`config.mk`:
```
export PLATFORM = asap7
export DESIGN_NAME = memory_ctrl_queued_flat
export DESIGN_NICKNAME = d
export VERILOG_FILES = /design/src/rtl/memory_ctrl_queued_if.sv /design/src/rtl/memory_ctrl_queued.sv /design/src/flat_wrapper.sv
export SDC_FILE = /design/constraint.sdc
export NUM_CORES = 1
export LEC_CHECK = 0
export BUFFER_PORTS_ARGS = -buffer_cell BUFx2_ASAP7_75t_R
export CAP_MARGIN = 20
export CORE_ASPECT_RATIO = 0.6
export CORE_MARGIN = 2
export CORE_UTILIZATION = 65
export CORNER = TC
export DETAILED_ROUTE_END_ITERATION = 6
export PLACE_DENSITY = 0.95
export SYNTH_ARGS = -nofsm -noshare
export SYNTH_HDL_FRONTEND = slang
export SYNTH_SLANG_ARGS = --single-unit
```
`constraint.sdc`:
```
# times in ps, capacitances in fF
create_clock -name clk -period 800 [get_ports clk]
set_clock_uncertainty 20 [all_clocks]
set_input_delay 40 -clock clk [delete_from_list [all_inputs] [get_ports clk]]
set_output_delay 40 -clock clk [all_outputs]
set_load 1 [all_outputs]
```
`src/rtl/memory_ctrl_queued_if.sv`:
```
// Request, completion and data-bus signals of the queued load/store unit.
// slave: the controller's view; master: the execute stage plus memory's view.
interface memory_ctrl_queued_if #(
    parameter int DEPTH = 4,
    parameter int TAG_W = 4
);
    localparam int PW = $clog2(DEPTH + 1);

    logic [31:0]      instr;
    logic [31:0]      op1;
    logic [31:0]      op2;
    logic [31:0]      op3;
    logic [TAG_W-1:0] tag;
    logic             enable;
    logic             ready;
    logic             flush;
    logic [PW-1:0]    pending;
    logic [31:0]      result;
    logic             result_valid;
    logic             store_done;
    logic             fault;
    logic [1:0]       fault_code;
    logic [TAG_W-1:0] done_tag;
    logic [31:0]      address;
    logic             read_enable;
    logic [31:0]      read_data;
    logic             read_ack;
    logic             write_enable;
    logic [3:0]       write_byte_enable;
    logic [31:0]      write_data;
    logic             write_ack;

    modport slave (
        input  instr, op1, op2, op3, tag, enable, flush, read_data, read_ack, write_ack,
        output ready, pending, result, result_valid, store_done, fault, fault_code,
               done_tag, address, read_enable, write_enable, write_byte_enable, write_data
    );

    modport master (
        output instr, op1, op2, op3, tag, enable, flush, read_data, read_ack, write_ack,
        input  ready, pending, result, result_valid, store_done, fault, fault_code,
               done_tag, address, read_enable, write_enable, write_byte_enable, write_data
    );
endinterface

```
`src/rtl/memory_ctrl_queued.sv`:
```
// Queued RV32 load/store unit: decodes LW/LH/LHU/LB/LBU/SW/SH/SB, issues one access at a time.
// Latency: push edge N -> strobe N+1 -> ack sampled in WAIT -> done pulse N+3 with a zero-wait bus.
// Backpressure: ready drops when DEPTH requests are queued; pushes while full are dropped.
module memory_ctrl_queued #(
    parameter int DEPTH         = 4,
    parameter int TIMEOUT       = 16,
    parameter int TAG_W         = 4,
    parameter int random_errors = 0
) (
    input  logic clk,
    input  logic rst_n,
    memory_ctrl_queued_if.slave bus
);
    localparam int AW = $clog2(DEPTH);
    localparam int PW = $clog2(DEPTH + 1);
    localparam int TW = $clog2(TIMEOUT + 1);
    localparam logic [6:0] OPC_LOAD  = 7'b0000011;
    localparam logic [6:0] OPC_STORE = 7'b0100011;
    localparam logic [1:0] SZ_B = 2'd0, SZ_H = 2'd1, SZ_W = 2'd2;
    localparam logic [1:0] FC_NONE = 2'd0, FC_MISALIGN = 2'd1, FC_TIMEOUT = 2'd2;

    typedef struct packed {
        logic [1:0]       size;
        logic             sign_ex;
        logic             wr;
        logic             mis;
        logic [29:0]      waddr;
        logic [1:0]       off;
        logic [31:0]      data;
        logic [TAG_W-1:0] tag;
    } req_t;

    typedef enum logic [1:0] {IDLE, ADDR, WAIT, DONE} state_t;

    state_t          state_q, state_d;
    req_t            mem_q [DEPTH];
    req_t            cur_q, cur_d, new_req;
    logic [AW-1:0]   head_q, head_d, tail_q, tail_d;
    logic [PW-1:0]   count_q, count_d, pending_q, pending_d;
    logic [TW-1:0]   tmo_q, tmo_d;
    logic [1:0]      code_q, code_d;
    logic [31:0]     result_q, result_d, err_mask_q;
    logic [31:0]     ea, shifted, load_val;
    logic [2:0]      f3;
    logic            ready_q, ready_d, is_mem, push, pop, ack, active;

    always_comb begin
        ea     = bus.op1 + bus.op2;
        f3     = bus.instr[14:12];
        is_mem = 1'b0;
        // Loads allow funct3 000/001/010/100/101; stores 000/001/010.
        if (bus.instr[6:0] == OPC_LOAD)
            is_mem = (f3[1:0] != 2'b11) && !(f3[2] && f3[1]);
        else if (bus.instr[6:0] == OPC_STORE)
            is_mem = !f3[2] && (f3[1:0] != 2'b11);
        new_req.size    = f3[1:0];
        new_req.sign_ex = !f3[2];
        new_req.wr      = (bus.instr[6:0] == OPC_STORE);
        new_req.mis     = ((f3[1:0] == SZ_W) && (ea[1:0] != 2'b00)) ||
                          ((f3[1:0] == SZ_H) && (ea[1:0] == 2'b11));
        new_req.waddr   = ea[31:2];
        new_req.off     = ea[1:0];
        new_req.data    = bus.op3;
        new_req.tag     = bus.tag;
    end

    assign push = bus.enable & ready_q & is_mem;
    assign ack  = cur_q.wr ? bus.write_ack : bus.read_ack;

    always_comb begin
        shifted = bus.read_data >> {cur_q.off, 3'b000};
        case (cur_q.size)
            SZ_B:    load_val = {{24{cur_q.sign_ex & shifted[7]}}, shifted[7:0]};
            SZ_H:    load_val = {{16{cur_q.sign_ex & shifted[15]}}, shifted[15:0]};
            default: load_val = shifted;
        endcase
    end

    always_comb begin
        state_d  = state_q;
        cur_d    = cur_q;
        code_d   = code_q;
        tmo_d    = tmo_q;
        result_d = result_q;
        pop      = 1'b0;
        case (state_q)
            IDLE: if (count_q != '0 && !bus.flush) begin
                pop     = 1'b1;
                cur_d   = mem_q[head_q];
                code_d  = FC_NONE;
                state_d = ADDR;
            end
            ADDR: if (cur_q.mis) begin
                code_d  = FC_MISALIGN;
                state_d = DONE;
            end else begin
                tmo_d   = '0;
                state_d = WAIT;
            end
            WAIT: if (ack) begin
                state_d = DONE;
                if (!cur_q.wr) result_d = load_val ^ err_mask_q;
            end else if (tmo_q == TW'(TIMEOUT - 1)) begin
                code_d  = FC_TIMEOUT;
                state_d = DONE;
            end else begin
                tmo_d = tmo_q + 1'b1;
            end
            default: state_d = IDLE;
        endcase

        // Flush also swallows a same-cycle push: the tail snaps back to the head.
        head_d  = head_q + AW'(pop);
        tail_d  = tail_q + AW'(push);
        count_d = count_q + PW'(push) - PW'(pop);
        if (bus.flush) begin
            tail_d  = head_q;
            count_d = '0;
        end
        ready_d   = (count_d != PW'(DEPTH));
        pending_d = count_d + PW'(state_d != IDLE);
    end

    always_ff @(posedge clk or negedge rst_n) begin
        if (!rst_n) begin
            state_q   <= IDLE;
            cur_q     <= '0;
            code_q    <= FC_NONE;
            tmo_q     <= '0;
            result_q  <= '0;
            head_q    <= '0;
            tail_q    <= '0;
            count_q   <= '0;
            ready_q   <= 1'b0;
            pending_q <= '0;
            for (int i = 0; i < DEPTH; i++) mem_q[i] <= '0;
        end else begin
            state_q   <= state_d;
            cur_q     <= cur_d;
            code_q    <= code_d;
            tmo_q     <= tmo_d;
            result_q  <= result_d;
            head_q    <= head_d;
            tail_q    <= tail_d;
            count_q   <= count_d;
            ready_q   <= ready_d;
            pending_q <= pending_d;
            if (push) mem_q[tail_q] <= new_req;
        end
    end

`ifdef SYNTHESIS
    assign err_mask_q = '0;
`else
    always_ff @(posedge clk or negedge rst_n) begin
        if (!rst_n)
            err_mask_q <= '0;
        else if (random_errors != 0 && $urandom_range(9) == 0)
            err_mask_q <= 32'd1 << $urandom_range(31);
        else
            err_mask_q <= '0;
    end
`endif

    assign active = (state_q == ADDR) || (state_q == WAIT);

    always_comb begin
        bus.ready             = ready_q;
        bus.pending           = pending_q;
        bus.result            = result_q;
        bus.read_enable       = (state_q == ADDR) && !cur_q.mis && !cur_q.wr;
        bus.write_enable      = (state_q == ADDR) && !cur_q.mis && cur_q.wr;
        bus.address           = active ? {2'b00, cur_q.waddr} : 32'h0;
        bus.write_byte_enable = 4'h0;
        bus.write_data        = 32'h0;
        if (active && cur_q.wr) begin
            case (cur_q.size)
                SZ_B: begin
                    bus.write_byte_enable = 4'h1 << cur_q.off;
                    bus.write_data        = {24'h0, cur_q.data[7:0]} << {cur_q.off, 3'b000};
                end
                SZ_H: begin
                    bus.write_byte_enable = 4'h3 << cur_q.off;
                    bus.write_data        = {16'h0, cur_q.data[15:0]} << {cur_q.off, 3'b000};
                end
                default: begin
                    bus.write_byte_enable = 4'hF;
                    bus.write_data        = cur_q.data;
                end
            endcase
        end
        bus.result_valid = (state_q == DONE) && (code_q == FC_NONE) && !cur_q.wr;
        bus.store_done   = (state_q == DONE) && (code_q == FC_NONE) && cur_q.wr;
        bus.fault        = (state_q == DONE) && (code_q != FC_NONE);
        bus.fault_code   = (state_q == DONE) ? code_q : FC_NONE;
        bus.done_tag     = (state_q == DONE) ? cur_q.tag : '0;
    end
endmodule
```
`src/flat_wrapper.sv`:
```
// flat-port wrapper written by rule: the top's interface ports become plain ports
module memory_ctrl_queued_flat 
#(
    parameter int DEPTH         = 4,
    parameter int TIMEOUT       = 16,
    parameter int TAG_W         = 4,
    parameter int random_errors = 0
)
  (clk, rst_n, bus_instr, bus_op1, bus_op2, bus_op3, bus_tag, bus_enable, bus_flush, bus_read_data, bus_read_ack, bus_write_ack, bus_ready, bus_pending, bus_result, bus_result_valid, bus_store_done, bus_fault, bus_fault_code, bus_done_tag, bus_address, bus_read_enable, bus_write_enable, bus_write_byte_enable, bus_write_data);
  memory_ctrl_queued_if #(.DEPTH(DEPTH), .TAG_W(TAG_W)) bus_i ();
  input  logic clk;
  input  logic rst_n;
  input wire logic [$bits(bus_i.instr)-1:0] bus_instr;
  input wire logic [$bits(bus_i.op1)-1:0] bus_op1;
  input wire logic [$bits(bus_i.op2)-1:0] bus_op2;
  input wire logic [$bits(bus_i.op3)-1:0] bus_op3;
  input wire logic [$bits(bus_i.tag)-1:0] bus_tag;
  input wire logic [$bits(bus_i.enable)-1:0] bus_enable;
  input wire logic [$bits(bus_i.flush)-1:0] bus_flush;
  input wire logic [$bits(bus_i.read_data)-1:0] bus_read_data;
  input wire logic [$bits(bus_i.read_ack)-1:0] bus_read_ack;
  input wire logic [$bits(bus_i.write_ack)-1:0] bus_write_ack;
  output wire logic [$bits(bus_i.ready)-1:0] bus_ready;
  output wire logic [$bits(bus_i.pending)-1:0] bus_pending;
  output wire logic [$bits(bus_i.result)-1:0] bus_result;
  output wire logic [$bits(bus_i.result_valid)-1:0] bus_result_valid;
  output wire logic [$bits(bus_i.store_done)-1:0] bus_store_done;
  output wire logic [$bits(bus_i.fault)-1:0] bus_fault;
  output wire logic [$bits(bus_i.fault_code)-1:0] bus_fault_code;
  output wire logic [$bits(bus_i.done_tag)-1:0] bus_done_tag;
  output wire logic [$bits(bus_i.address)-1:0] bus_address;
  output wire logic [$bits(bus_i.read_enable)-1:0] bus_read_enable;
  output wire logic [$bits(bus_i.write_enable)-1:0] bus_write_enable;
  output wire logic [$bits(bus_i.write_byte_enable)-1:0] bus_write_byte_enable;
  output wire logic [$bits(bus_i.write_data)-1:0] bus_write_data;
  assign bus_i.instr = bus_instr;
  assign bus_i.op1 = bus_op1;
  assign bus_i.op2 = bus_op2;
  assign bus_i.op3 = bus_op3;
  assign bus_i.tag = bus_tag;
  assign bus_i.enable = bus_enable;
  assign bus_i.flush = bus_flush;
  assign bus_i.read_data = bus_read_data;
  assign bus_i.read_ack = bus_read_ack;
  assign bus_i.write_ack = bus_write_ack;
  assign bus_ready = bus_i.ready;
  assign bus_pending = bus_i.pending;
  assign bus_result = bus_i.result;
  assign bus_result_valid = bus_i.result_valid;
  assign bus_store_done = bus_i.store_done;
  assign bus_fault = bus_i.fault;
  assign bus_fault_code = bus_i.fault_code;
  assign bus_done_tag = bus_i.done_tag;
  assign bus_address = bus_i.address;
  assign bus_read_enable = bus_i.read_enable;
  assign bus_write_enable = bus_i.write_enable;
  assign bus_write_byte_enable = bus_i.write_byte_enable;
  assign bus_write_data = bus_i.write_data;
  memory_ctrl_queued #(.DEPTH(DEPTH), .TIMEOUT(TIMEOUT), .TAG_W(TAG_W), .random_errors(random_errors)) u_core (.clk(clk), .rst_n(rst_n), .bus(bus_i));
endmodule
```
`asap7_excerpts/config.mk`:
```
# Excerpt of asap7/config.mk
# A value set with ?= is a default, which the design's own settings replace.
export DONT_USE_CELLS          = *x1p*_ASAP7* *xp*_ASAP7*
export DONT_USE_CELLS          += SDF* ICG*
export PLACE_DENSITY ?= 0.60
export MIN_ROUTING_LAYER       ?= M2
export MIN_CLK_ROUTING_LAYER   ?= M4
export MAX_ROUTING_LAYER       ?= M7
```
`asap7_excerpts/tech.lef`:
```
# Excerpt of asap7/lef/asap7_tech_1x_201209.lef
LAYER M1
  TYPE ROUTING ;
  DIRECTION VERTICAL ;
  PITCH 0.036 ;
  WIDTH 0.018 ;
END M1
LAYER M2
  TYPE ROUTING ;
  DIRECTION HORIZONTAL ;
  WIDTH 0.018 ;
  PITCH 0.045 0.036 ;
END M2
LAYER M3
  TYPE ROUTING ;
  DIRECTION VERTICAL ;
  PITCH 0.036 ;
  WIDTH 0.018 ;
END M3
LAYER M4
  TYPE ROUTING ;
  DIRECTION HORIZONTAL ;
  PITCH 0.048 ;
  WIDTH 0.024 ;
END M4
LAYER M5
  TYPE ROUTING ;
  DIRECTION VERTICAL ;
  PITCH 0.048 ;
  WIDTH 0.024 ;
END M5
LAYER M6
  TYPE ROUTING ;
  DIRECTION HORIZONTAL ;
  PITCH 0.064 ;
  WIDTH 0.032 ;
END M6
LAYER M7
  TYPE ROUTING ;
  DIRECTION VERTICAL ;
  PITCH 0.064 ;
  WIDTH 0.032 ;
  TYPE ROUTING ;
  DIRECTION VERTICAL ;
END M7
# Excerpt of asap7/lef/asap7sc7p5t_28_R_1x_220121a.lef
SITE asap7sc7p5t
  CLASS CORE ;
  SIZE 0.054 BY 0.270 ;
END asap7sc7p5t
```
`asap7_excerpts/setRC.tcl`:
```
# Excerpt of asap7/setRC.tcl
# Resistance in kohm and capacitance in fF, per um of wire. Final timing uses extracted values instead.
set_layer_rc -layer M2 -resistance 4.62311E-02 -capacitance 1.84542E-01
set_layer_rc -layer M3 -resistance 3.63251E-02 -capacitance 1.53955E-01
set_layer_rc -layer M4 -resistance 2.03083E-02 -capacitance 1.89434E-01
set_layer_rc -layer M5 -resistance 1.93005E-02 -capacitance 1.71593E-01
set_layer_rc -layer M6 -resistance 1.18619E-02 -capacitance 1.76146E-01
set_layer_rc -layer M7 -resistance 1.25311E-02 -capacitance 1.47030E-01
set_wire_rc -signal -resistance 3.23151E-02 -capacitance 1.73323E-01
set_wire_rc -clock -resistance 5.13971E-02 -capacitance 1.44549E-01
```
`asap7_excerpts/cells.lib`:
```
/* Parts of the Liberty data used for synthesis and timing (excerpt, values as in the source).
   Cells: for some kinds of gate, the type with the most total area after synthesis (run 1). Some
   cells of the worst setup path after synthesis (run 1) are included. Some of that path's arcs have
   their delay table, with only the index points near the path's slews and loads. Of an arc's
   conditions, only those that set its delay on the path are kept. All files have the units and
   conditions of the first. Everything else is left out. */
/* asap7/lib/NLDM/asap7sc7p5t_AO_RVT_TT_nldm_211120.lib.gz */
library (asap7sc7p5t_AO_RVT_TT_nldm_211120) {
  delay_model : table_lookup;
  capacitive_load_unit (1,ff);
  leakage_power_unit : "1pW";
  time_unit : "1ps";
  voltage_unit : "1V";
  nom_temperature : 25;
  nom_voltage : 0.7;
  operating_conditions (PVT_0P7V_25C) {
    process : 1;
    temperature : 25;
    voltage : 0.7;
  }
  cell (AO21x1_ASAP7_75t_R) {
    area : 0.08748;
    leakage_power () {
      value : 121.333;
    }
    pin (Y) {
      direction : output;
      function : "(A1 * A2) + (B)";
    }
    pin (A1) {
      direction : input;
      capacitance : 0.556025;
    }
    pin (A2) {
      direction : input;
      capacitance : 0.57002;
    }
    pin (B) {
      direction : input;
      capacitance : 0.570737;
    }
  }
}
/* asap7/lib/NLDM/asap7sc7p5t_INVBUF_RVT_TT_nldm_220122.lib.gz */
library (asap7sc7p5t_INVBUF_RVT_TT_nldm_211120) {
  lu_table_template (delay_template_7x7_x1) {
    variable_1 : input_net_transition;
    variable_2 : total_output_net_capacitance;
  }
  cell (BUFx2_ASAP7_75t_R) {
    area : 0.0729;
    pin (Y) {
      direction : output;
      function : "A";
      timing () {
        related_pin : "A";
        timing_sense : positive_unate;
        timing_type : combinational;
        cell_rise (delay_template_7x7_x1) {
          index_1 ("20, 40");
          index_2 ("2.88, 5.76, 11.52");
          values ( \
            "25.515, 31.5351, 43.0399", \
            "31.04, 37.1229, 48.6769" \
          );
        }
      }
    }
    pin (A) {
      direction : input;
      capacitance : 0.534279;
    }
  }
}
/* asap7/lib/NLDM/asap7sc7p5t_OA_RVT_TT_nldm_211120.lib.gz */
library (asap7sc7p5t_OA_RVT_TT_nldm_211120) {
  cell (OA211x2_ASAP7_75t_R) {
    area : 0.11664;
    leakage_power () {
      value : 158.446;
    }
    pin (Y) {
      direction : output;
      function : "(A1 * B * C) + (A2 * B * C)";
    }
    pin (A1) {
      direction : input;
      capacitance : 0.488092;
    }
    pin (A2) {
      direction : input;
      capacitance : 0.516908;
    }
    pin (B) {
      direction : input;
      capacitance : 0.393812;
    }
    pin (C) {
      direction : input;
      capacitance : 0.404454;
    }
  }
}
/* asap7/lib/NLDM/asap7sc7p5t_SEQ_RVT_TT_nldm_220123.lib */
library (asap7sc7p5t_SEQ_RVT_TT_nldm_220123) {
  cell (DFFASRHQNx1_ASAP7_75t_R) {
    area : 0.37908;
    leakage_power () {
      value : 288.555;
    }
    pin (QN) {
      direction : output;
      function : "IQN";
    }
    pin (CLK) {
      direction : input;
      capacitance : 0.462899;
    }
    pin (D) {
      direction : input;
      capacitance : 0.561679;
    }
    pin (RESETN) {
      direction : input;
      capacitance : 0.73979;
    }
    pin (SETN) {
      direction : input;
      capacitance : 1.07945;
    }
    ff (IQN,IQNN) {
      clear : "!SETN";
      clocked_on : "CLK";
      next_state : "!D";
      preset : "!RESETN";
    }
  }
}
/* asap7/lib/NLDM/asap7sc7p5t_SIMPLE_RVT_TT_nldm_211120.lib.gz */
library (asap7sc7p5t_SIMPLE_RVT_TT_nldm_211120) {
  lu_table_template (delay_template_7x7_x1) {
    variable_1 : input_net_transition;
    variable_2 : total_output_net_capacitance;
  }
  cell (AND2x2_ASAP7_75t_R) {
    area : 0.08748;
    leakage_power () {
      value : 149.786;
    }
    pin (Y) {
      direction : output;
      function : "(A * B)";
    }
    pin (A) {
      direction : input;
      capacitance : 0.483326;
    }
    pin (B) {
      direction : input;
      capacitance : 0.526322;
    }
  }
  cell (AND3x1_ASAP7_75t_R) {
    area : 0.08748;
    pin (Y) {
      direction : output;
      function : "(A * B * C)";
      timing () {
        related_pin : "A";
        timing_sense : positive_unate;
        timing_type : combinational;
        cell_fall (delay_template_7x7_x1) {
          index_1 ("40, 80");
          index_2 ("1.44, 2.88, 5.76");
          values ( \
            "26.3348, 31.3535, 40.8428", \
            "32.7589, 37.8929, 47.4787" \
          );
        }
      }
    }
    pin (A) {
      direction : input;
      capacitance : 0.589755;
    }
    pin (B) {
      direction : input;
      capacitance : 0.553015;
    }
    pin (C) {
      direction : input;
      capacitance : 0.55229;
    }
  }
  cell (NAND2x1_ASAP7_75t_R) {
    area : 0.08748;
    leakage_power () {
      value : 91.2355;
    }
    pin (Y) {
      direction : output;
      function : "(!A) + (!B)";
    }
    pin (A) {
      direction : input;
      capacitance : 0.990183;
    }
    pin (B) {
      direction : input;
      capacitance : 0.990331;
    }
  }
  cell (NOR2x1_ASAP7_75t_R) {
    area : 0.08748;
    pin (Y) {
      direction : output;
      function : "(!A * !B)";
      timing () {
        related_pin : "B";
        timing_sense : negative_unate;
        timing_type : combinational;
        cell_fall (delay_template_7x7_x1) {
          index_1 ("5, 10, 20");
          index_2 ("1.44, 2.88");
          values ( \
            "9.9339, 14.7059", \
            "11.5417, 16.4448", \
            "14.8341, 19.867" \
          );
        }
      }
    }
    pin (A) {
      direction : input;
      capacitance : 1.00136;
    }
    pin (B) {
      direction : input;
      capacitance : 1.01718;
    }
  }
  cell (XOR2x2_ASAP7_75t_R) {
    area : 0.16038;
    pin (Y) {
      direction : output;
      function : "(A * !B) + (!A * B)";
      timing () {
        related_pin : "A";
        timing_sense : negative_unate;
        timing_type : combinational;
        when : "B";
        cell_rise (delay_template_7x7_x1) {
          index_1 ("10, 20, 40");
          index_2 ("1.44, 2.88");
          values ( \
            "33.7981, 37.603", \
            "37.0541, 40.8184", \
            "42.2355, 46.0374" \
          );
        }
      }
    }
    pin (A) {
      direction : input;
      capacitance : 0.920837;
    }
    pin (B) {
      direction : input;
      capacitance : 0.972031;
    }
  }
}
```
Word-level counts from Yosys, hierarchy flattened --
Cells that the tools add are included.
Cells by class: $add $sub $neg 7, $lt $le $gt $ge 3, equality and inequality tests 18, shift operators 5, multiplexer cells 35, bitwise gates (word level) 7, reductions and logical operators 35
Operators with widths (count):
- $bwmux W292 | 1
- $mux W73 | 3
- $bmux W73 S2 | 1
- $demux W73 S2 | 1
- $pmux W32 S2 | 2
- $add A32 B32 Y32 | 1
- $mux W32 | 1
- $shl A16 B5 Y32 | 1
- $shl A8 B5 Y32 | 1
- $shr A32 B5 Y32 | 1
- $mux W30 | 1
- $mux W2 | 9
- $logic_and A1 B1 Y1 | 15
- $mux W5 | 3
- $pmux W2 S3 | 2
- $pmux W5 S2 | 1
- $eq A2 B2 Y1 const B | 4
- $mux W4 | 2
- $ne A2 B2 Y1 const B | 4
- $pmux W4 S2 | 1
- $reduce_bool A2 Y1 | 4
- $eq A7 B2 Y1 const B | 1
- $eq A7 B6 Y1 const B | 1
- $add A3 B1 Y3 | 2
- 24 further kinds | 47
Storage, ports and cells: register bits after elaboration 417, input port bits 170, output and inout bits 115, logic and storage cells 159

Longest topological paths before layout --
Gate-level depths: netlist (run 1).
depth after elaboration 9, depth in mapped cells 12

Worst setup path before layout (run 1) --
No wires, ideal clock.
path kind register to register, from register u_core.count_q[0], to register u_core.pending_q[2] (netlist: u_core.bus.pending[2]), setup time 18.9 ps, arrival time 371.7 ps, required time 761.1 ps, setup slack 389.4 ps, stages on the path, launching flop included 12, path buffers 2, cell sequence DFFASRHQNx1 > AND3x1 > NOR3x1 > BUFx2 > BUFx2 > NAND2x1 > AO21x1 > FAx1 > XNOR2x2 > XNOR2x2 > NOR2x1 > XOR2x2
Between the ends: longest elaborated chain between the ends 7
RTL lines:
- start: declaration | RTL line memory_ctrl_queued.sv:39 | logic [PW-1:0] count_q, count_d, pending_q, pending_d;
- start signal: assignment | RTL line memory_ctrl_queued.sv:145 | count_q <= count_d;
- $reduce_bool A3 Y1 | RTL line memory_ctrl_queued.sv:87 | IDLE: if (count_q != '0 && !bus.flush) begin
- $logic_and A1 B1 Y1 | RTL line memory_ctrl_queued.sv:87
- $mux W1 | RTL line memory_ctrl_queued.sv:87
- $mux W1 | RTL line memory_ctrl_queued.sv:86 | case (state_q)
- $sub A3 B1 Y3 (*) | RTL line memory_ctrl_queued.sv:115 | count_d = count_q + PW'(push) - PW'(pop);
- $mux W3 (*) | RTL line memory_ctrl_queued.sv:116 | if (bus.flush) begin
- net u_core.count_d[2] | RTL line memory_ctrl_queued.sv:39
- $add A3 B1 Y3 (*) | RTL line memory_ctrl_queued.sv:121 | pending_d = count_d + PW'(state_d != IDLE);
- net u_core.pending_d[2] | RTL line memory_ctrl_queued.sv:39
- end signal: assignment | RTL line memory_ctrl_queued.sv:147 | pending_q <= pending_d;
- end: declaration | RTL line memory_ctrl_queued.sv:39
Mark *: on every way through the listed nets, which the timed path passes. The rest lies on a longest branch. A chain may end at the register's enable or synchronous reset.

Final worst setup path (run 1) --
from register u_core.cur_q[37] (netlist name), to output port bus_write_data[21]
Between the ends: longest elaborated chain between the ends 3
RTL lines:
- start: declaration | RTL line memory_ctrl_queued.sv:37 | req_t cur_q, cur_d, new_req;
- start signal: assignment | RTL line memory_ctrl_queued.sv:139 | cur_q <= cur_d;
- $shl A16 B5 Y32 or $shl A8 B5 Y32 (tied branches) | RTL line memory_ctrl_queued.sv:184, memory_ctrl_queued.sv:180
- $pmux W32 S2 (*) | RTL line memory_ctrl_queued.sv:177 | case (cur_q.size)
- $mux W32 (*) | RTL line memory_ctrl_queued.sv:176 | if (active && cur_q.wr) begin
- end: declaration | RTL line flat_wrapper.sv:35 | output wire logic [$bits(bus_i.write_data)-1:0] bus_write_data;
Mark *: on every way between the ends. The rest lies on a longest branch, timed or not.

Use of the excerpt's cells after synthesis (run 1) --
Instances and area:
- DFFASRHQNx1 | count 417, area 158.076 µm²
- AO21x1 | count 316, area 27.644 µm²
- OA211x2 | count 180, area 20.995 µm²
- AND2x2 | count 230, area 20.120 µm²
- NAND2x1 | count 201, area 17.583 µm²
- NOR2x1 | count 194, area 16.971 µm²
- BUFx2 | count 162, area 11.810 µm²
- XOR2x2 | count 49, area 7.859 µm²
- AND3x1 | count 28, area 2.449 µm²
- types not in the excerpt (35) | count 719, area 70.115 µm²
- all cells | count 2496, area 353.623 µm²

Worst setup path after synthesis (run 1), arc by arc --
No wires, ideal clock.
Launch: path kind register to register, clock arrival at the launching flip-flop 0.0 ps
Arcs:
- DFFASRHQNx1 | arc CLK -> QN, edge in and out rise -> fall, input slew 0.0 ps, fanout 5, output load 3.66 fF, cell delay 69.1 ps
- AND3x1 | arc A -> Y, edge in and out fall -> fall, input slew 43.1 ps, fanout 2, output load 1.79 fF, cell delay 28.1 ps
- NOR3x1 | arc C -> Y, edge in and out fall -> rise, input slew 15.9 ps, fanout 5, output load 2.71 fF, cell delay 22.9 ps
- BUFx2 | arc A -> Y, edge in and out rise -> rise, input slew 33.5 ps, fanout 10, output load 4.56 fF, cell delay 32.8 ps
- BUFx2 | arc A -> Y, edge in and out rise -> rise, input slew 24.3 ps, fanout 10, output load 5.35 fF, cell delay 31.9 ps
- NAND2x1 | arc B -> Y, edge in and out rise -> fall, input slew 27.3 ps, fanout 2, output load 1.17 fF, cell delay 13.3 ps
- AO21x1 | arc A1 -> Y, edge in and out fall -> fall, input slew 15.5 ps, fanout 1, output load 2.00 fF, cell delay 28.0 ps
- FAx1 | arc B -> CON, edge in and out fall -> rise, input slew 18.3 ps, fanout 1, output load 0.97 fF, cell delay 26.7 ps
- XNOR2x2 | arc A -> Y, edge in and out rise -> fall, input slew 38.9 ps, fanout 1, output load 0.84 fF, cell delay 41.4 ps
- XNOR2x2 | arc B -> Y, edge in and out fall -> rise, input slew 10.1 ps, fanout 2, output load 1.55 fF, cell delay 30.0 ps
- NOR2x1 | arc B -> Y, edge in and out rise -> fall, input slew 13.3 ps, fanout 2, output load 1.48 fF, cell delay 12.8 ps
- XOR2x2 | arc A -> Y, edge in and out fall -> rise, input slew 20.3 ps, fanout 1, output load 0.56 fF, cell delay 34.8 ps
End of the path: arrival time 371.7 ps, required time 761.1 ps, setup slack 389.4 ps

==> insert_results.sql, run 1 <==
INSERT INTO impl_metrics (metric_group, metric, value, unit) VALUES
('outcome', 'status', 'complete, but fails checks', ''),
('outcome', 'violated_checks', 'negative hold slack', ''),
('clock_tree', 'clk-insertion-delay-late', '97', 'ps'),
('drt', 'dr.pass1.iters', '4', ''),
('timing', 'finalSetupViolCount', '0', ''),
('worst_setup_path', 'worst_setup_path_start_kind', 'register', ''),
('drt', 'avgRoutedWirePerCell', '2.62', 'um'),
('finish', 'final_layout_size_suffix_gt1_share', '38.5', '%'),
('synthesis', 'yosysSeqAreaShare', '44.7', '%'),
('synthesis', 'post_synth_most_frequent_cells', 'DFFASRHQNx1_ASAP7_75t_R, AO21x1_ASAP7_75t_R, AND2x2_ASAP7_75t_R', ''),
('global_route', 'grt_pass1_wl', '13800', 'um'),
('finish', 'design_area', '413', 'um^2'),
('clock_tree', 'max-clock-path-buffers', '3', ''),
('global_route', 'grt.total_usage', '14.0', '%'),
('flow_run', 'max-cap-violations', '0', ''),
('timing', 'tightest_hold_margin', '-2.12', 'ps'),
('timing', 'clock.fmax', '1720', 'MHz'),
('synthesis', 'synth_comb_area_leader', 'compound AO/OA/AOI/OAI gates', ''),
('drt', 'remaining_drc_errors', '0', ''),
('timing', 'transition_time_of_the_tightest_slew_check_pin', '315', 'ps'),
('synthesis', 'async_reset_ff_share', '100', '%'),
('synthesis', 'synth.lib_cells_used.distinct', '44', ''),
('global_route', 'maximum_number_of_pins_on_one_net_before_global_route_repair', '222', ''),
('worst_setup_path', 'timing_worst_setup_path_type', 'reg -> out', ''),
('worst_setup_path', 'worst_ep_required_time', '740', 'ps'),
('clock_tree', 'cts_tree', 'built', ''),
('power_and_ir_drop', 'power_density', '5680', 'mW/mm^2'),
('placement', 'post-dp-hpwl', '5760', 'um'),
('worst_setup_path', 'critical_path.endpoint_type', 'output pin', ''),
('synthesis', 'yosys.area_share.xor_xnor', '3.00', '%'),
('worst_setup_path', 'critical_path_maximum_fanout', '24', ''),
('floorplanning', 'area_of_the_placeable_core', '535', 'um^2'),
('synthesis', 'synthMostInstantiatedCell', 'DFFASRHQNx1_ASAP7_75t_R', ''),
('synthesis', 'complex_gate_fraction_of_the_synthesized_area', '25.5', '%'),
('clock_tree', 'clock_tree.htree_level_count', '1', ''),
('drt', 'drt.antenna.violating_nets', '0', ''),
('timing', 'layout_worst_path_cycle_share', '72.6', '%'),
('synthesis', 'ys_ff_latch', '417', ''),
('timing', 'rsz0062_at_grt', 'no', ''),
('clock_tree', 'cts-hold-fix-buffers', '253', ''),
('synthesis', 'avgSynthCellArea', '0.142', 'um^2'),
('floorplanning', 'design.die.area', '753', 'um^2'),
('worst_setup_path', 'worstReg2RegEnd', 'u_core.bus.result[26]$_DFFE_PN0P_', ''),
('timing', 'finalHoldViolations', '2', ''),
('finish', 'finish.net_count', '3475', ''),
('global_route', 'global_route.overflow_total', '0', ''),
('synthesis', 'synthesis.yosys.warnings', '1', ''),
('synthesis', 'postSynthCellCount', '2496', ''),
('clock_tree', 'clkTransAtPathRegs', '22', 'ps'),
('drt', 'drt-vias-per-instance', '7.97', ''),
('finish', 'insertedDiodeCount', '0', ''),
('placement', 'placement.io_buffers', '260', ''),
('synthesis', 'synth.top_cells.by_area', 'DFFASRHQNx1_ASAP7_75t_R, AO21x1_ASAP7_75t_R, OA211x2_ASAP7_75t_R', ''),
('synthesis', 'netlist.area_leader.share', '44.7', '%'),
('floorplanning', 'fp-row-count', '66', ''),
('synthesis', 'yosysTopAreaCell', 'DFFASRHQNx1_ASAP7_75t_R', ''),
('worst_setup_path', 'timing.reg2reg.worst_path_depth', '8', ''),
('finish', 'area_growth', '16.9', '%'),
('synthesis', 'synth_fa_ha_area_share', '0.895', '%'),
('power_and_ir_drop', 'power_leakage', '333', 'nW'),
('timing', 'finalSetupTns', '0', 'ps'),
('clock_tree', 'cts_num_sinks', '417', ''),
('worst_setup_path', 'worst-r2r-setup-slack', '240', 'ps'),
('floorplanning', 'floorplan.die.width', '34.1', 'um'),
('timing', 'finalWorstPathRequiredPeriod', '580', 'ps'),
('floorplanning', 'start_util', '66.1', '%'),
('placement', 'gpl_wtd_cong', '0.599', ''),
('drt', 'route.vias.total', '27759', ''),
('clock_tree', 'tritoncts.num_buffers', '21', ''),
('synthesis', 'synth_flop_cell', 'DFFASRHQNx1_ASAP7_75t_R', ''),
('clock_tree', 'postCtsSetupBuffers', '0', '');
[worst max-delay path by stage]
stage,from,endpoint,slack (ps),cells past startpoint
global placement,u_core.cur_q[37]$_DFFE_PN0P_,u_core.bus.result[20]$_DFFE_PN0P_,301,7
floorplan,u_core.count_q[0]$_DFF_PN0_,u_core.bus.pending[2]$_DFF_PN0_,389,11
global route,u_core.cur_q[37]$_DFFE_PN0P_,bus_write_data[18],212,6
CTS,u_core.cur_q[37]$_DFFE_PN0P_,bus_write_data[21],236,6
finish,u_core.cur_q[37]$_DFFE_PN0P_,bus_write_data[21],220,6
detailed placement,u_core.cur_q[37]$_DFFE_PN0P_,u_core.bus.result[28]$_DFFE_PN0P_,288,7
[worst max-delay path: stages (launching register included)]
cell and delay [ps]:
DFFASRHQNx1_ASAP7_75t_R 137, INVx1_ASAP7_75t_R 113, OR2x2_ASAP7_75t_R 58, OR3x1_ASAP7_75t_R 33
OA211x2_ASAP7_75t_R 37, AOI211x1_ASAP7_75t_R 16, BUFx2_ASAP7_75t_R 28
[flip-flops by register name, indices dropped and copies added (netlist names)]
| register | flops |
|---|---|
| u_core.bus.ready | 1 |
| u_core.tail_q | 2 |
| u_core.mem_q | 292 |
| u_core.tmo_q | 5 |
| u_core.count_q | 3 |
| u_core.bus.pending | 3 |
| u_core.head_q | 2 |
| u_core.code_q | 2 |
| u_core.cur_q | 73 |
| u_core.state_q | 2 |
| u_core.bus.result | 32 |
[kinds of logic after synthesis]
kind of cell | count (synthesis)
AND/OR/NAND/NOR | 773
adder cells (fa/ha/maj) | 23
other | 2
flip-flops | 417
AO/OA/AOI/OAI | 827
buffers and inverters | 388
XOR/XNOR | 66
[through the flow]
stage	worst slack, ps	power (mW)	util (%)	hold WS, ps	std cells
5_1_grt	212	2.41	77.3	0.299	3483
2_1_floorplan	389	1.64	-	-1.16	2913
3_5_place_dp	288	1.88	72.1	37.3	3190
3_3_place_gp	301	1.86	72.1	36.8	3190
6_report	220	2.35	77.3	-2.12	3483
4_1_cts	236	2.32	77.2	0.354	3480
[power by group]
part           switching (mW)  internal, mW
combinational           0.574         0.493
clock                   0.217         0.205
sequential              0.136         0.726
[routing by layer]
| layer | GRT usage (%) | vias up | wire length, um |
|---|---|---|---|
| M1 | - | 9615 | - |
| M2 | 32.2 | 14566 | 2550 |
| M3 | 29.0 | 3225 | 4450 |
| M4 | 4.46 | 349 | 1730 |
| M5 | 2.90 | 4 | 371 |
| M6 | 0 | 0 | 0 |
| M7 | 0 | - | 0 |
[cell usage in the layout (no fill, tap or decap), drive strengths merged, types with 7 or more instances in the layout]
cell and instances:
XNOR2 16, AOI21 83, AND4 26, DFFASRHQN 417
OAI22 16, AO221 16, AO22 11, NAND2 201
BUF 572, AOI22 29, MAJ 21, AO21 322
NOR2 194, OA211 180, AND3 29, XOR2 50
OA21 121, NOR3 7, INV 219, AND2 230
TIEHI 417, OAI21 12, OR2 45, OA22 8
AOI211 11, OR3 17, OR4 15
[cell type report]
| cell class | instances | area (um^2) |
|---|---|---|
| Multi-Input combinational cell | 1689 | 173 |
| Sequential cell | 417 | 158 |
| Fill cell | 2176 | 122 |
| Timing Repair Buffer | 542 | 41.1 |
| Tie cell | 419 | 18.3 |
| Inverter | 213 | 9.33 |
| Clock buffer | 30 | 7.65 |
| Tap cell | 166 | 4.84 |
| Clock inverter | 7 | 0.933 |
(Power assumes the default switching activity.)
==> run 2: changes to the inputs <==
- ABC_AREA: not set -> 1
- CORE_UTILIZATION: 65 -> 54
- PLACE_DENSITY: 0.95 -> 0.88
- clock period: 800 -> 480 ps (I/O delays scaled with it)
==> run 2 against run 1 <==
  * The run still ends with negative hold slack unresolved
  * Register-to-register slack got worse by 190 ps
  * Via count increased by 3.3%
  * Largest cell class unchanged
  * Sequential share of layout area decreased by 1.8 points
  * Synthesized area increased by 0.88%
  * Hold slack improved by 2.0 ps
  * Largest power group unchanged
  * Critical path type unchanged
  * Combinational power increased by 86%
==> insert_results.sql, run 2 <==
INSERT INTO impl_metrics (metric_group, metric, value, unit) VALUES
('outcome', 'status', 'complete, but fails checks', ''),
('outcome', 'violated_checks', 'negative hold slack', ''),
('finish', 'max_flop_register', 'u_core.mem_q', ''),
('flow_run', 'max-cap-violations', '0', ''),
('floorplanning', 'die_h', '23.9', 'um'),
('finish', 'area_growth', '21.5', '%'),
('drt', 'totalWireLength', '9330', 'um'),
('global_route', 'grt_pass1_vias', '26021', ''),
('synthesis', 'synthesis.yosys.warnings', '1', ''),
('power_and_ir_drop', 'report.power.total', '4.10', 'mW'),
('synthesis', 'synthMostInstantiatedCell', 'AO21x1_ASAP7_75t_R', ''),
('placement', 'placement.io_buffers', '260', ''),
('finish', 'final_util', '66.4', '%'),
('drt', 'drt.antenna.violating_nets', '0', ''),
('min_path', 'hold_class', 'in -> reg', ''),
('synthesis', 'async_reset_ff_share', '100', '%'),
('timing', 'transition_time_of_the_tightest_slew_check_pin', '244', 'ps'),
('power_and_ir_drop', 'intPower', '2.47', 'mW'),
('floorplanning', 'ios', '285', ''),
('timing', 'final-max-slew-violation-count', '0', ''),
('drt', 'dr.pass1.iters', '5', ''),
('finish', 'final_layout_size_suffix_gt1_share', '28.4', '%'),
('finish', 'insertedDiodeCount', '0', ''),
('timing', 'maxSlewHeadroom', '23.8', '%'),
('power_and_ir_drop', 'vdd_drop_max', '6.95', 'mV'),
('floorplanning', 'fp-row-count', '73', ''),
('synthesis', 'yosysTopAreaCell', 'DFFASRHQNx1_ASAP7_75t_R', ''),
('clock_tree', 'cts_tree', 'built', ''),
('clock_tree', 'max-clock-path-buffers', '3', ''),
('finish', 'finish.net_count', '3785', ''),
('placement', 'gpl_wtd_cong', '0.597', ''),
('clock_tree', 'cts_root_buf', 'BUFx8_ASAP7_75t_R', ''),
('timing', 'finalSetupTns', '0', 'ps'),
('synthesis', 'synth_flop_cell', 'DFFASRHQNx1_ASAP7_75t_R', ''),
('timing', 'setup_slack', '13.7', 'ps'),
('synthesis', 'synth.top_cells.by_area', 'DFFASRHQNx1_ASAP7_75t_R, AO21x1_ASAP7_75t_R, NOR2x1_ASAP7_75t_R', ''),
('drt', 'first_iter_violations', '833', ''),
('synthesis', 'postSynthCellCount', '2569', ''),
('timing', 'layout_worst_path_cycle_share', '97.1', '%'),
('clock_tree', 'cts_num_sinks', '417', ''),
('power_and_ir_drop', 'switching_part_of_the_total_power', '39.8', '%'),
('timing', 'finalHoldViolations', '1', ''),
('drt', 'remaining_drc_errors', '0', ''),
('power_and_ir_drop', 'power_leakage', '323', 'nW'),
('global_route', 'grt.total_usage', '12.3', '%'),
('synthesis', 'post_synth_most_frequent_cells', 'AO21x1_ASAP7_75t_R, DFFASRHQNx1_ASAP7_75t_R, NOR2x1_ASAP7_75t_R', ''),
('timing', 'tightest_hold_margin', '-0.132', 'ps'),
('power_and_ir_drop', 'power_density', '9460', 'mW/mm^2'),
('worst_setup_path', 'worst-endpoint-arrival', '422', 'ps'),
('placement', 'post-dp-hpwl', '5900', 'um'),
('clock_tree', 'clkTransAtPathRegs', '24', 'ps'),
('floorplanning', 'start_util', '54.7', '%'),
('timing', 'clock.fmax', '2140', 'MHz'),
('clock_tree', 'tritoncts.num_buffers', '21', ''),
('worst_setup_path', 'timing_worst_setup_path_type', 'reg -> out', ''),
('finish', 'layout.filler_cells', '2896', ''),
('drt', 'drt-vias-per-instance', '7.52', ''),
('worst_setup_path', 'worst_ep_required_time', '436', 'ps'),
('finish', 'mostFrequentLayoutCell', 'BUFx2_ASAP7_75t_R', ''),
('power_and_ir_drop', 'power.combinational.fraction', '48.5', '%'),
('synthesis', 'synth.lib_cells_used.distinct', '37', ''),
('clock_tree', 'clock_tree.htree_level_count', '1', ''),
('power_and_ir_drop', 'p_seq_share', '34.3', '%'),
('synthesis', 'avgSynthCellArea', '0.139', 'um^2'),
('finish', 'largest_register_ff_count', '292', ''),
('floorplanning', 'design.die.area', '889', 'um^2'),
('worst_setup_path', 'critical_path.endpoint_type', 'output pin', ''),
('global_route', 'maximum_number_of_pins_on_one_net_before_global_route_repair', '149', ''),
('synthesis', 'yosysSeqAreaShare', '44.3', '%'),
('placement', 'dpl_worst_slack', '94.6', 'ps'),
('global_route', 'global_route.overflow_total', '0', ''),
('synthesis', 'synth_area', '357', 'um^2'),
('clock_tree', 'postCtsSetupBuffers', '0', ''),
('floorplanning', 'area_of_the_placeable_core', '652', 'um^2'),
('timing', 'finalSetupViolCount', '0', ''),
('drt', 'avgRoutedWirePerCell', '2.45', 'um'),
('finish', 'final_cell_mix', 'BUFx2_ASAP7_75t_R, AO21x1_ASAP7_75t_R, DFFASRHQNx1_ASAP7_75t_R, TIEHIx1_ASAP7_75t_R, NOR2x1_ASAP7_75t_R', ''),
('synthesis', 'ys_ff_latch', '417', ''),
('worst_setup_path', 'worst_setup_path_start_kind', 'register', ''),
('global_route', 'grt_pass1_wl', '14200', 'um'),
('power_and_ir_drop', 'total_switching_power', '1.63', 'mW'),
('worst_setup_path', 'critical_path_maximum_fanout', '16', ''),
('synthesis', 'netlist.area_leader.share', '44.3', '%'),
('drt', 'route.vias.total', '28676', ''),
('floorplanning', 'floorplan.die.width', '37.2', 'um'),
('timing', 'rsz0062_at_grt', 'no', ''),
('power_and_ir_drop', 'power_frac_clock', '17.2', '%'),
('clock_tree', 'clk-insertion-delay-late', '98', 'ps'),
('timing', 'finalWorstPathRequiredPeriod', '466', 'ps');
==> run 2: changes by cell type after synthesis, moves of 39 or more <==
| cell | before | now |
|---|---|---|
| AND2x2_ASAP7_75t_R | 230 | 85 |
| AO21x1_ASAP7_75t_R | 316 | 645 |
| AOI21x1_ASAP7_75t_R | 83 | 131 |
| BUFx2_ASAP7_75t_R | 162 | 123 |
| NAND2x1_ASAP7_75t_R | 201 | 124 |
| NOR2x1_ASAP7_75t_R | 194 | 308 |
| OA211x2_ASAP7_75t_R | 180 | 17 |
| OA21x2_ASAP7_75t_R | 121 | 6 |
| OAI21x1_ASAP7_75t_R | 12 | 186 |
| OR2x2_ASAP7_75t_R | 45 | 2 |
==> run 2: cells by family (layout without fill, tap and decap cells) <==
logic type / after synthesis / in the layout / synth area share [%]
simple gates: 621 / 621 / 15.6
xor+xnor: 84 / 84 / 3.78
other cells: 2 / 419 / 0.0245
buf+inv: 392 / 1034 / 6.62
compound gates: 1051 / 1051 / 29.5
flops: 417 / 417 / 44.3
fa+ha+maj: 2 / 2 / 0.114
==> run 2: critical path: stages (launching register included) <==
cell,delay [ps]
DFFASRHQNx1_ASAP7_75t_R,67
BUFx3_ASAP7_75t_R,36
AND2x2_ASAP7_75t_R,50
INVx1_ASAP7_75t_R,58
AO21x2_ASAP7_75t_R,58
NOR2x1_ASAP7_75t_R,22
BUFx2_ASAP7_75t_R,25
==> run 2: through the flow <==
step | instances | cell area (um^2) | hold WS [ps]
2_1_floorplan | 2986 | 375 | -17.2
3_3_place_gp | 3308 | 391 | 20.0
3_5_place_dp | 3308 | 391 | 23.2
4_1_cts | 3807 | 433 | 0.00377
5_1_grt | 3811 | 433 | 0.0515
6_report | 3811 | 433 | -0.132
==> run 2: path summary, 6_finish.rpt <==
check                                             start                          endpoint  slack (ps)  depth (start not counted)
hold / removal                               bus_tag[3]     u_core.mem_q[149]$_DFFE_PN0P_        -0.1                          6
min in group asynchronous                         rst_n      u_core.cur_q[16]$_DFFE_PN0P_          14                          6
hold reg to reg             u_core.tmo_q[4]$_DFFE_PN0P_       u_core.tmo_q[4]$_DFFE_PN0P_          34                          1
setup reg to reg            u_core.state_q[0]$_DFF_PN0_  u_core.bus.result[0]$_DFFE_PN0P_          46                          9
max in group asynchronous                         rst_n      u_core.cur_q[20]$_DFFE_PN0P_         326                          7
setup / recovery           u_core.cur_q[36]$_DFFE_PN0P_                 bus_write_data[6]          14                          6
==> run 2: final cells by class <==
cell class | instances | area, um^2 | share of cell area, %
Multi-Input combinational cell | 1758 | 175 | 40.4
Sequential cell | 417 | 158 | 36.5
Clock inverter | 11 | 1.25 | 0.289
Tie cell | 419 | 18.3 | 4.23
Inverter | 227 | 10.1 | 2.33
Tap cell | 183 | 5.34 | 1.23
Clock buffer | 27 | 7.46 | 1.72
Timing Repair Buffer | 769 | 57.8 | 13.3
==> run 2: power by group through the flow <==
| stage | clock [mW] | combinational, mW | sequential, mW |
|---|---|---|---|
| CTS | 0.701 | 1.95 | 1.40 |
| finish | 0.705 | 1.99 | 1.41 |
| global route | 0.731 | 2.07 | 1.42 |
| detailed placement | 0 | 1.82 | 1.43 |
| floorplan | 0 | 1.45 | 1.39 |
| global placement | 0 | 1.80 | 1.42 |
==> run 2: routing by layer <==
| layer | share of wire [%] | wire (um) | up-vias | track usage (%) |
|---|---|---|---|---|
| M7 | 0 | 0 | - | 0 |
| M6 | 0 | 0 | 0 | 0 |
| M5 | 3.9 | 361 | 0 | 2.30 |
| M4 | 18 | 1670 | 340 | 4.06 |
| M3 | 47 | 4430 | 3021 | 24.9 |
| M2 | 31 | 2870 | 15076 | 28.9 |
| M1 | - | - | 10239 | - |
==> run 2: repair_timing <==
action	in CTS	in global routing
endpoints found under the setup margin	0	9
endpoints found under the hold margin	476	6
hold buffers	461	4
==> run 3: changes to the inputs <==
- CORE_MARGIN: 2 -> 1
- CORE_UTILIZATION: 54 -> 60
- PLACE_DENSITY: 0.88 -> 0.92
- clock period: 480 -> 492 ps (I/O delays scaled with it)
==> run 3 against run 2 <==
  * Critical endpoint is now bus_write_data[17]
  * The flow finishes with violations (max-slew violations)
  * Non-clock buffer count down 12
  * Register-to-register slack worse by 14 ps
  * First-iteration DRC count up 30%
  * Total power down 2.3%
  * Design area down 0.41%
  * Critical path depth up 1
  * Clock-buffer cell count down 1
  * Cell count down 0.68%
  * Largest power group unchanged
  * Sequential power about the same
  * Setup slack worse by 4.0 ps
  * Global-route usage up 4.1 points
  * Die area down 21%
==> insert_results.sql, run 3 (same netlist as run 2, synthesis figures left out) <==
INSERT INTO impl_metrics (metric_group, metric, value, unit) VALUES
('outcome', 'status', 'complete, but fails checks', ''),
('outcome', 'violated_checks', 'max-slew violations', ''),
('worst_setup_path', 'worst-r2r-setup-slack', '32', 'ps'),
('worst_setup_path', 'worstReg2RegEnd', 'u_core.mem_q[142]$_DFFE_PN0P_', ''),
('floorplanning', 'die_h', '20.9', 'um'),
('power_and_ir_drop', 'total_switching_power', '1.62', 'mW'),
('drt', 'avgRoutedWirePerCell', '2.55', 'um'),
('finish', 'mostFrequentLayoutCell', 'BUFx2_ASAP7_75t_R', ''),
('drt', 'first_iter_violations', '1081', ''),
('power_and_ir_drop', 'power_leakage', '321', 'nW'),
('power_and_ir_drop', 'p_seq_share', '34.4', '%'),
('worst_setup_path', 'critical_path_maximum_fanout', '27', ''),
('placement', 'post-dp-hpwl', '5760', 'um'),
('timing', 'rsz0062_at_grt', 'no', ''),
('finish', 'finish.net_count', '3772', ''),
('placement', 'gpl_wtd_cong', '0.654', ''),
('power_and_ir_drop', 'intPower', '2.38', 'mW'),
('drt', 'drt.antenna.violating_nets', '0', ''),
('timing', 'finalWorstPathRequiredPeriod', '482', 'ps'),
('power_and_ir_drop', 'power_frac_clock', '16.7', '%'),
('drt', 'drt-vias-per-instance', '7.92', ''),
('global_route', 'grt.total_usage', '16.4', '%'),
('timing', 'clock.fmax', '2070', 'MHz'),
('global_route', 'grt_pass1_wl', '14800', 'um'),
('timing', 'transition_time_of_the_tightest_slew_check_pin', '426', 'ps'),
('drt', 'totalWireLength', '9660', 'um'),
('global_route', 'global_route.overflow_total', '0', ''),
('min_path', 'hold-path-cell-count', '6', ''),
('worst_setup_path', 'critical_path.endpoint_type', 'output pin', ''),
('power_and_ir_drop', 'power.combinational.fraction', '48.9', '%'),
('drt', 'remaining_drc_errors', '0', ''),
('finish', 'final_cell_mix', 'BUFx2_ASAP7_75t_R, AO21x1_ASAP7_75t_R, DFFASRHQNx1_ASAP7_75t_R, TIEHIx1_ASAP7_75t_R, NOR2x1_ASAP7_75t_R', ''),
('timing', 'finalSetupViolCount', '0', ''),
('floorplanning', 'fp-row-count', '69', ''),
('power_and_ir_drop', 'power_density', '9280', 'mW/mm^2'),
('power_and_ir_drop', 'switching_part_of_the_total_power', '40.5', '%'),
('clock_tree', 'clk-insertion-delay-late', '97', 'ps'),
('finish', 'max_flop_register', 'u_core.mem_q', ''),
('global_route', 'maximum_number_of_pins_on_one_net_before_global_route_repair', '149', ''),
('clock_tree', 'max-clock-path-buffers', '3', ''),
('clock_tree', 'tritoncts.num_buffers', '20', ''),
('global_route', 'grt_pass1_vias', '27797', ''),
('min_path', 'hold_class', 'in -> reg', ''),
('worst_setup_path', 'timing.critical_path.slowest_cell_delay', '64', 'ps'),
('worst_setup_path', 'worst_setup_path_start_kind', 'register', ''),
('worst_setup_path', 'worstReg2RegStart', 'u_core.bus.ready$_DFF_PN0_', ''),
('timing', 'maxSlewHeadroom', '-33.2', '%'),
('timing', 'finalHoldViolations', '0', ''),
('worst_setup_path', 'timing.reg2reg.worst_path_depth', '9', ''),
('clock_tree', 'cts_root_buf', 'BUFx8_ASAP7_75t_R', ''),
('timing', 'layout_worst_path_cycle_share', '98.0', '%'),
('drt', 'route.vias.total', '29978', ''),
('worst_setup_path', 'timing_worst_setup_path_type', 'reg -> out', ''),
('floorplanning', 'start_util', '60.9', '%'),
('flow_run', 'max-cap-violations', '0', ''),
('finish', 'final-instance-count-excl-fill', '3785', ''),
('finish', 'insertedDiodeCount', '0', ''),
('clock_tree', 'clkTransAtPathRegs', '22', 'ps'),
('drt', 'dr.pass1.iters', '4', ''),
('worst_setup_path', 'worst_setup_path_startpoint', 'u_core.cur_q[72]$_DFFE_PN0P_', ''),
('clock_tree', 'cts_num_sinks', '417', ''),
('timing', 'finalSetupTns', '0', 'ps'),
('floorplanning', 'ios', '285', ''),
('clock_tree', 'cts_tree', 'built', ''),
('finish', 'area_growth', '21.0', '%'),
('floorplanning', 'area_of_the_placeable_core', '586', 'um^2'),
('worst_setup_path', 'crit_path_cell_trace', 'INVx1 > BUFx3 > NOR2x1 > AND2x2 > AO221x1 > OA211x2 > BUFx2', ''),
('worst_setup_path', 'worst-endpoint-arrival', '438', 'ps'),
('clock_tree', 'clock_tree.htree_level_count', '1', ''),
('worst_setup_path', 'worst_ep_required_time', '447', 'ps'),
('power_and_ir_drop', 'vdd_drop_max', '5.17', 'mV'),
('placement', 'placement.io_buffers', '260', ''),
('floorplanning', 'design.die.area', '699', 'um^2'),
('placement', 'placedCellCount', '3297', ''),
('timing', 'final-max-slew-violation-count', '56', ''),
('finish', 'largest_register_ff_count', '292', ''),
('finish', 'final_layout_size_suffix_gt1_share', '28.0', '%'),
('worst_setup_path', 'worst_setup_path_endpoint', 'bus_write_data[17]', ''),
('worst_setup_path', 'cp_slowest_cell', 'DFFASRHQNx1_ASAP7_75t_R', ''),
('floorplanning', 'floorplan.die.width', '33.5', 'um');
## run 3: changes by cell type in the layout (fill, tap and decap cells not counted), moves of 2 or more
cell and delta:
BUFx2_ASAP7_75t_R -10, BUFx6f_ASAP7_75t_R -7, BUFx3_ASAP7_75t_R +4, INVx3_ASAP7_75t_R -3, INVx5_ASAP7_75t_R -2
## run 3: how the worst min path moves through the flow
stage	startpoint	slack, ps	end
floorplan	rst_n	-17	u_core.bus.pending[0]$_DFF_PN0_
global placement	rst_n	19	u_core.bus.result[18]$_DFFE_PN0P_
detailed placement	rst_n	19	u_core.bus.result[18]$_DFFE_PN0P_
CTS	bus_read_data[24]	0.02	u_core.bus.result[24]$_DFFE_PN0P_
global route	bus_op3[5]	0.1	u_core.mem_q[82]$_DFFE_PN0P_
finish	bus_op3[5]	2	u_core.mem_q[82]$_DFFE_PN0P_
## run 3: critical path: cells and delay by family, from the launching register on
kind,cells,cell delay [ps]
flip-flops,1,64
AO/OA/AOI/OAI,2,83
buffers and inverters,3,78
AND/OR/NAND/NOR,2,110
## run 3: per-stage QoR
step           hold slack [ps]  setup slack [ps]  instance area (um^2)  total power, mW  utilization, %
6_report                  1.57              9.73                   432             4.01            73.7
3_5_place_dp              18.6              53.2                   390             3.16            66.6
2_1_floorplan            -16.6               131                   375             2.77               -
4_1_cts                 0.0222              10.6                   431             3.92            73.7
3_3_place_gp              18.6              58.1                   390             3.13            66.6
5_1_grt                  0.122              7.09                   432             4.09            73.7
## run 3: power groups by stage
stage | combinational [mW] | sequential [mW] | clock [mW]
finish | 1.96 | 1.38 | 0.668
global route | 2.02 | 1.38 | 0.688
CTS | 1.89 | 1.37 | 0.655
detailed placement | 1.77 | 1.39 | 0
global placement | 1.74 | 1.39 | 0
floorplan | 1.41 | 1.36 | 0
## run 3: per-layer routing
metal	global-route usage, %	vias to the layer above	routed length, um
M6	0	2	10
M4	6.21	574	1920
M7	0	-	0
M2	36.3	15470	2550
M3	33.4	3706	4680
M1	-	10210	-
M5	4.45	16	496
## run 3: layout make-up
class	count	area [um^2]
tie	419	18.3
clock inverter	8	1.27
clock buffer	26	7.01
tap	173	5.04
inverter	227	10.1
multi-input combinational	1758	175
fill	2313	154
sequential	417	158
timing repair buffer	757	56.8
## run 3: repair_timing
action | CTS | global route
hold endpoints to repair | 476 | 2
endpoints found under the setup margin | 0 | 9
setup buffers | 0 | 0
hold buffers | 452 | 2
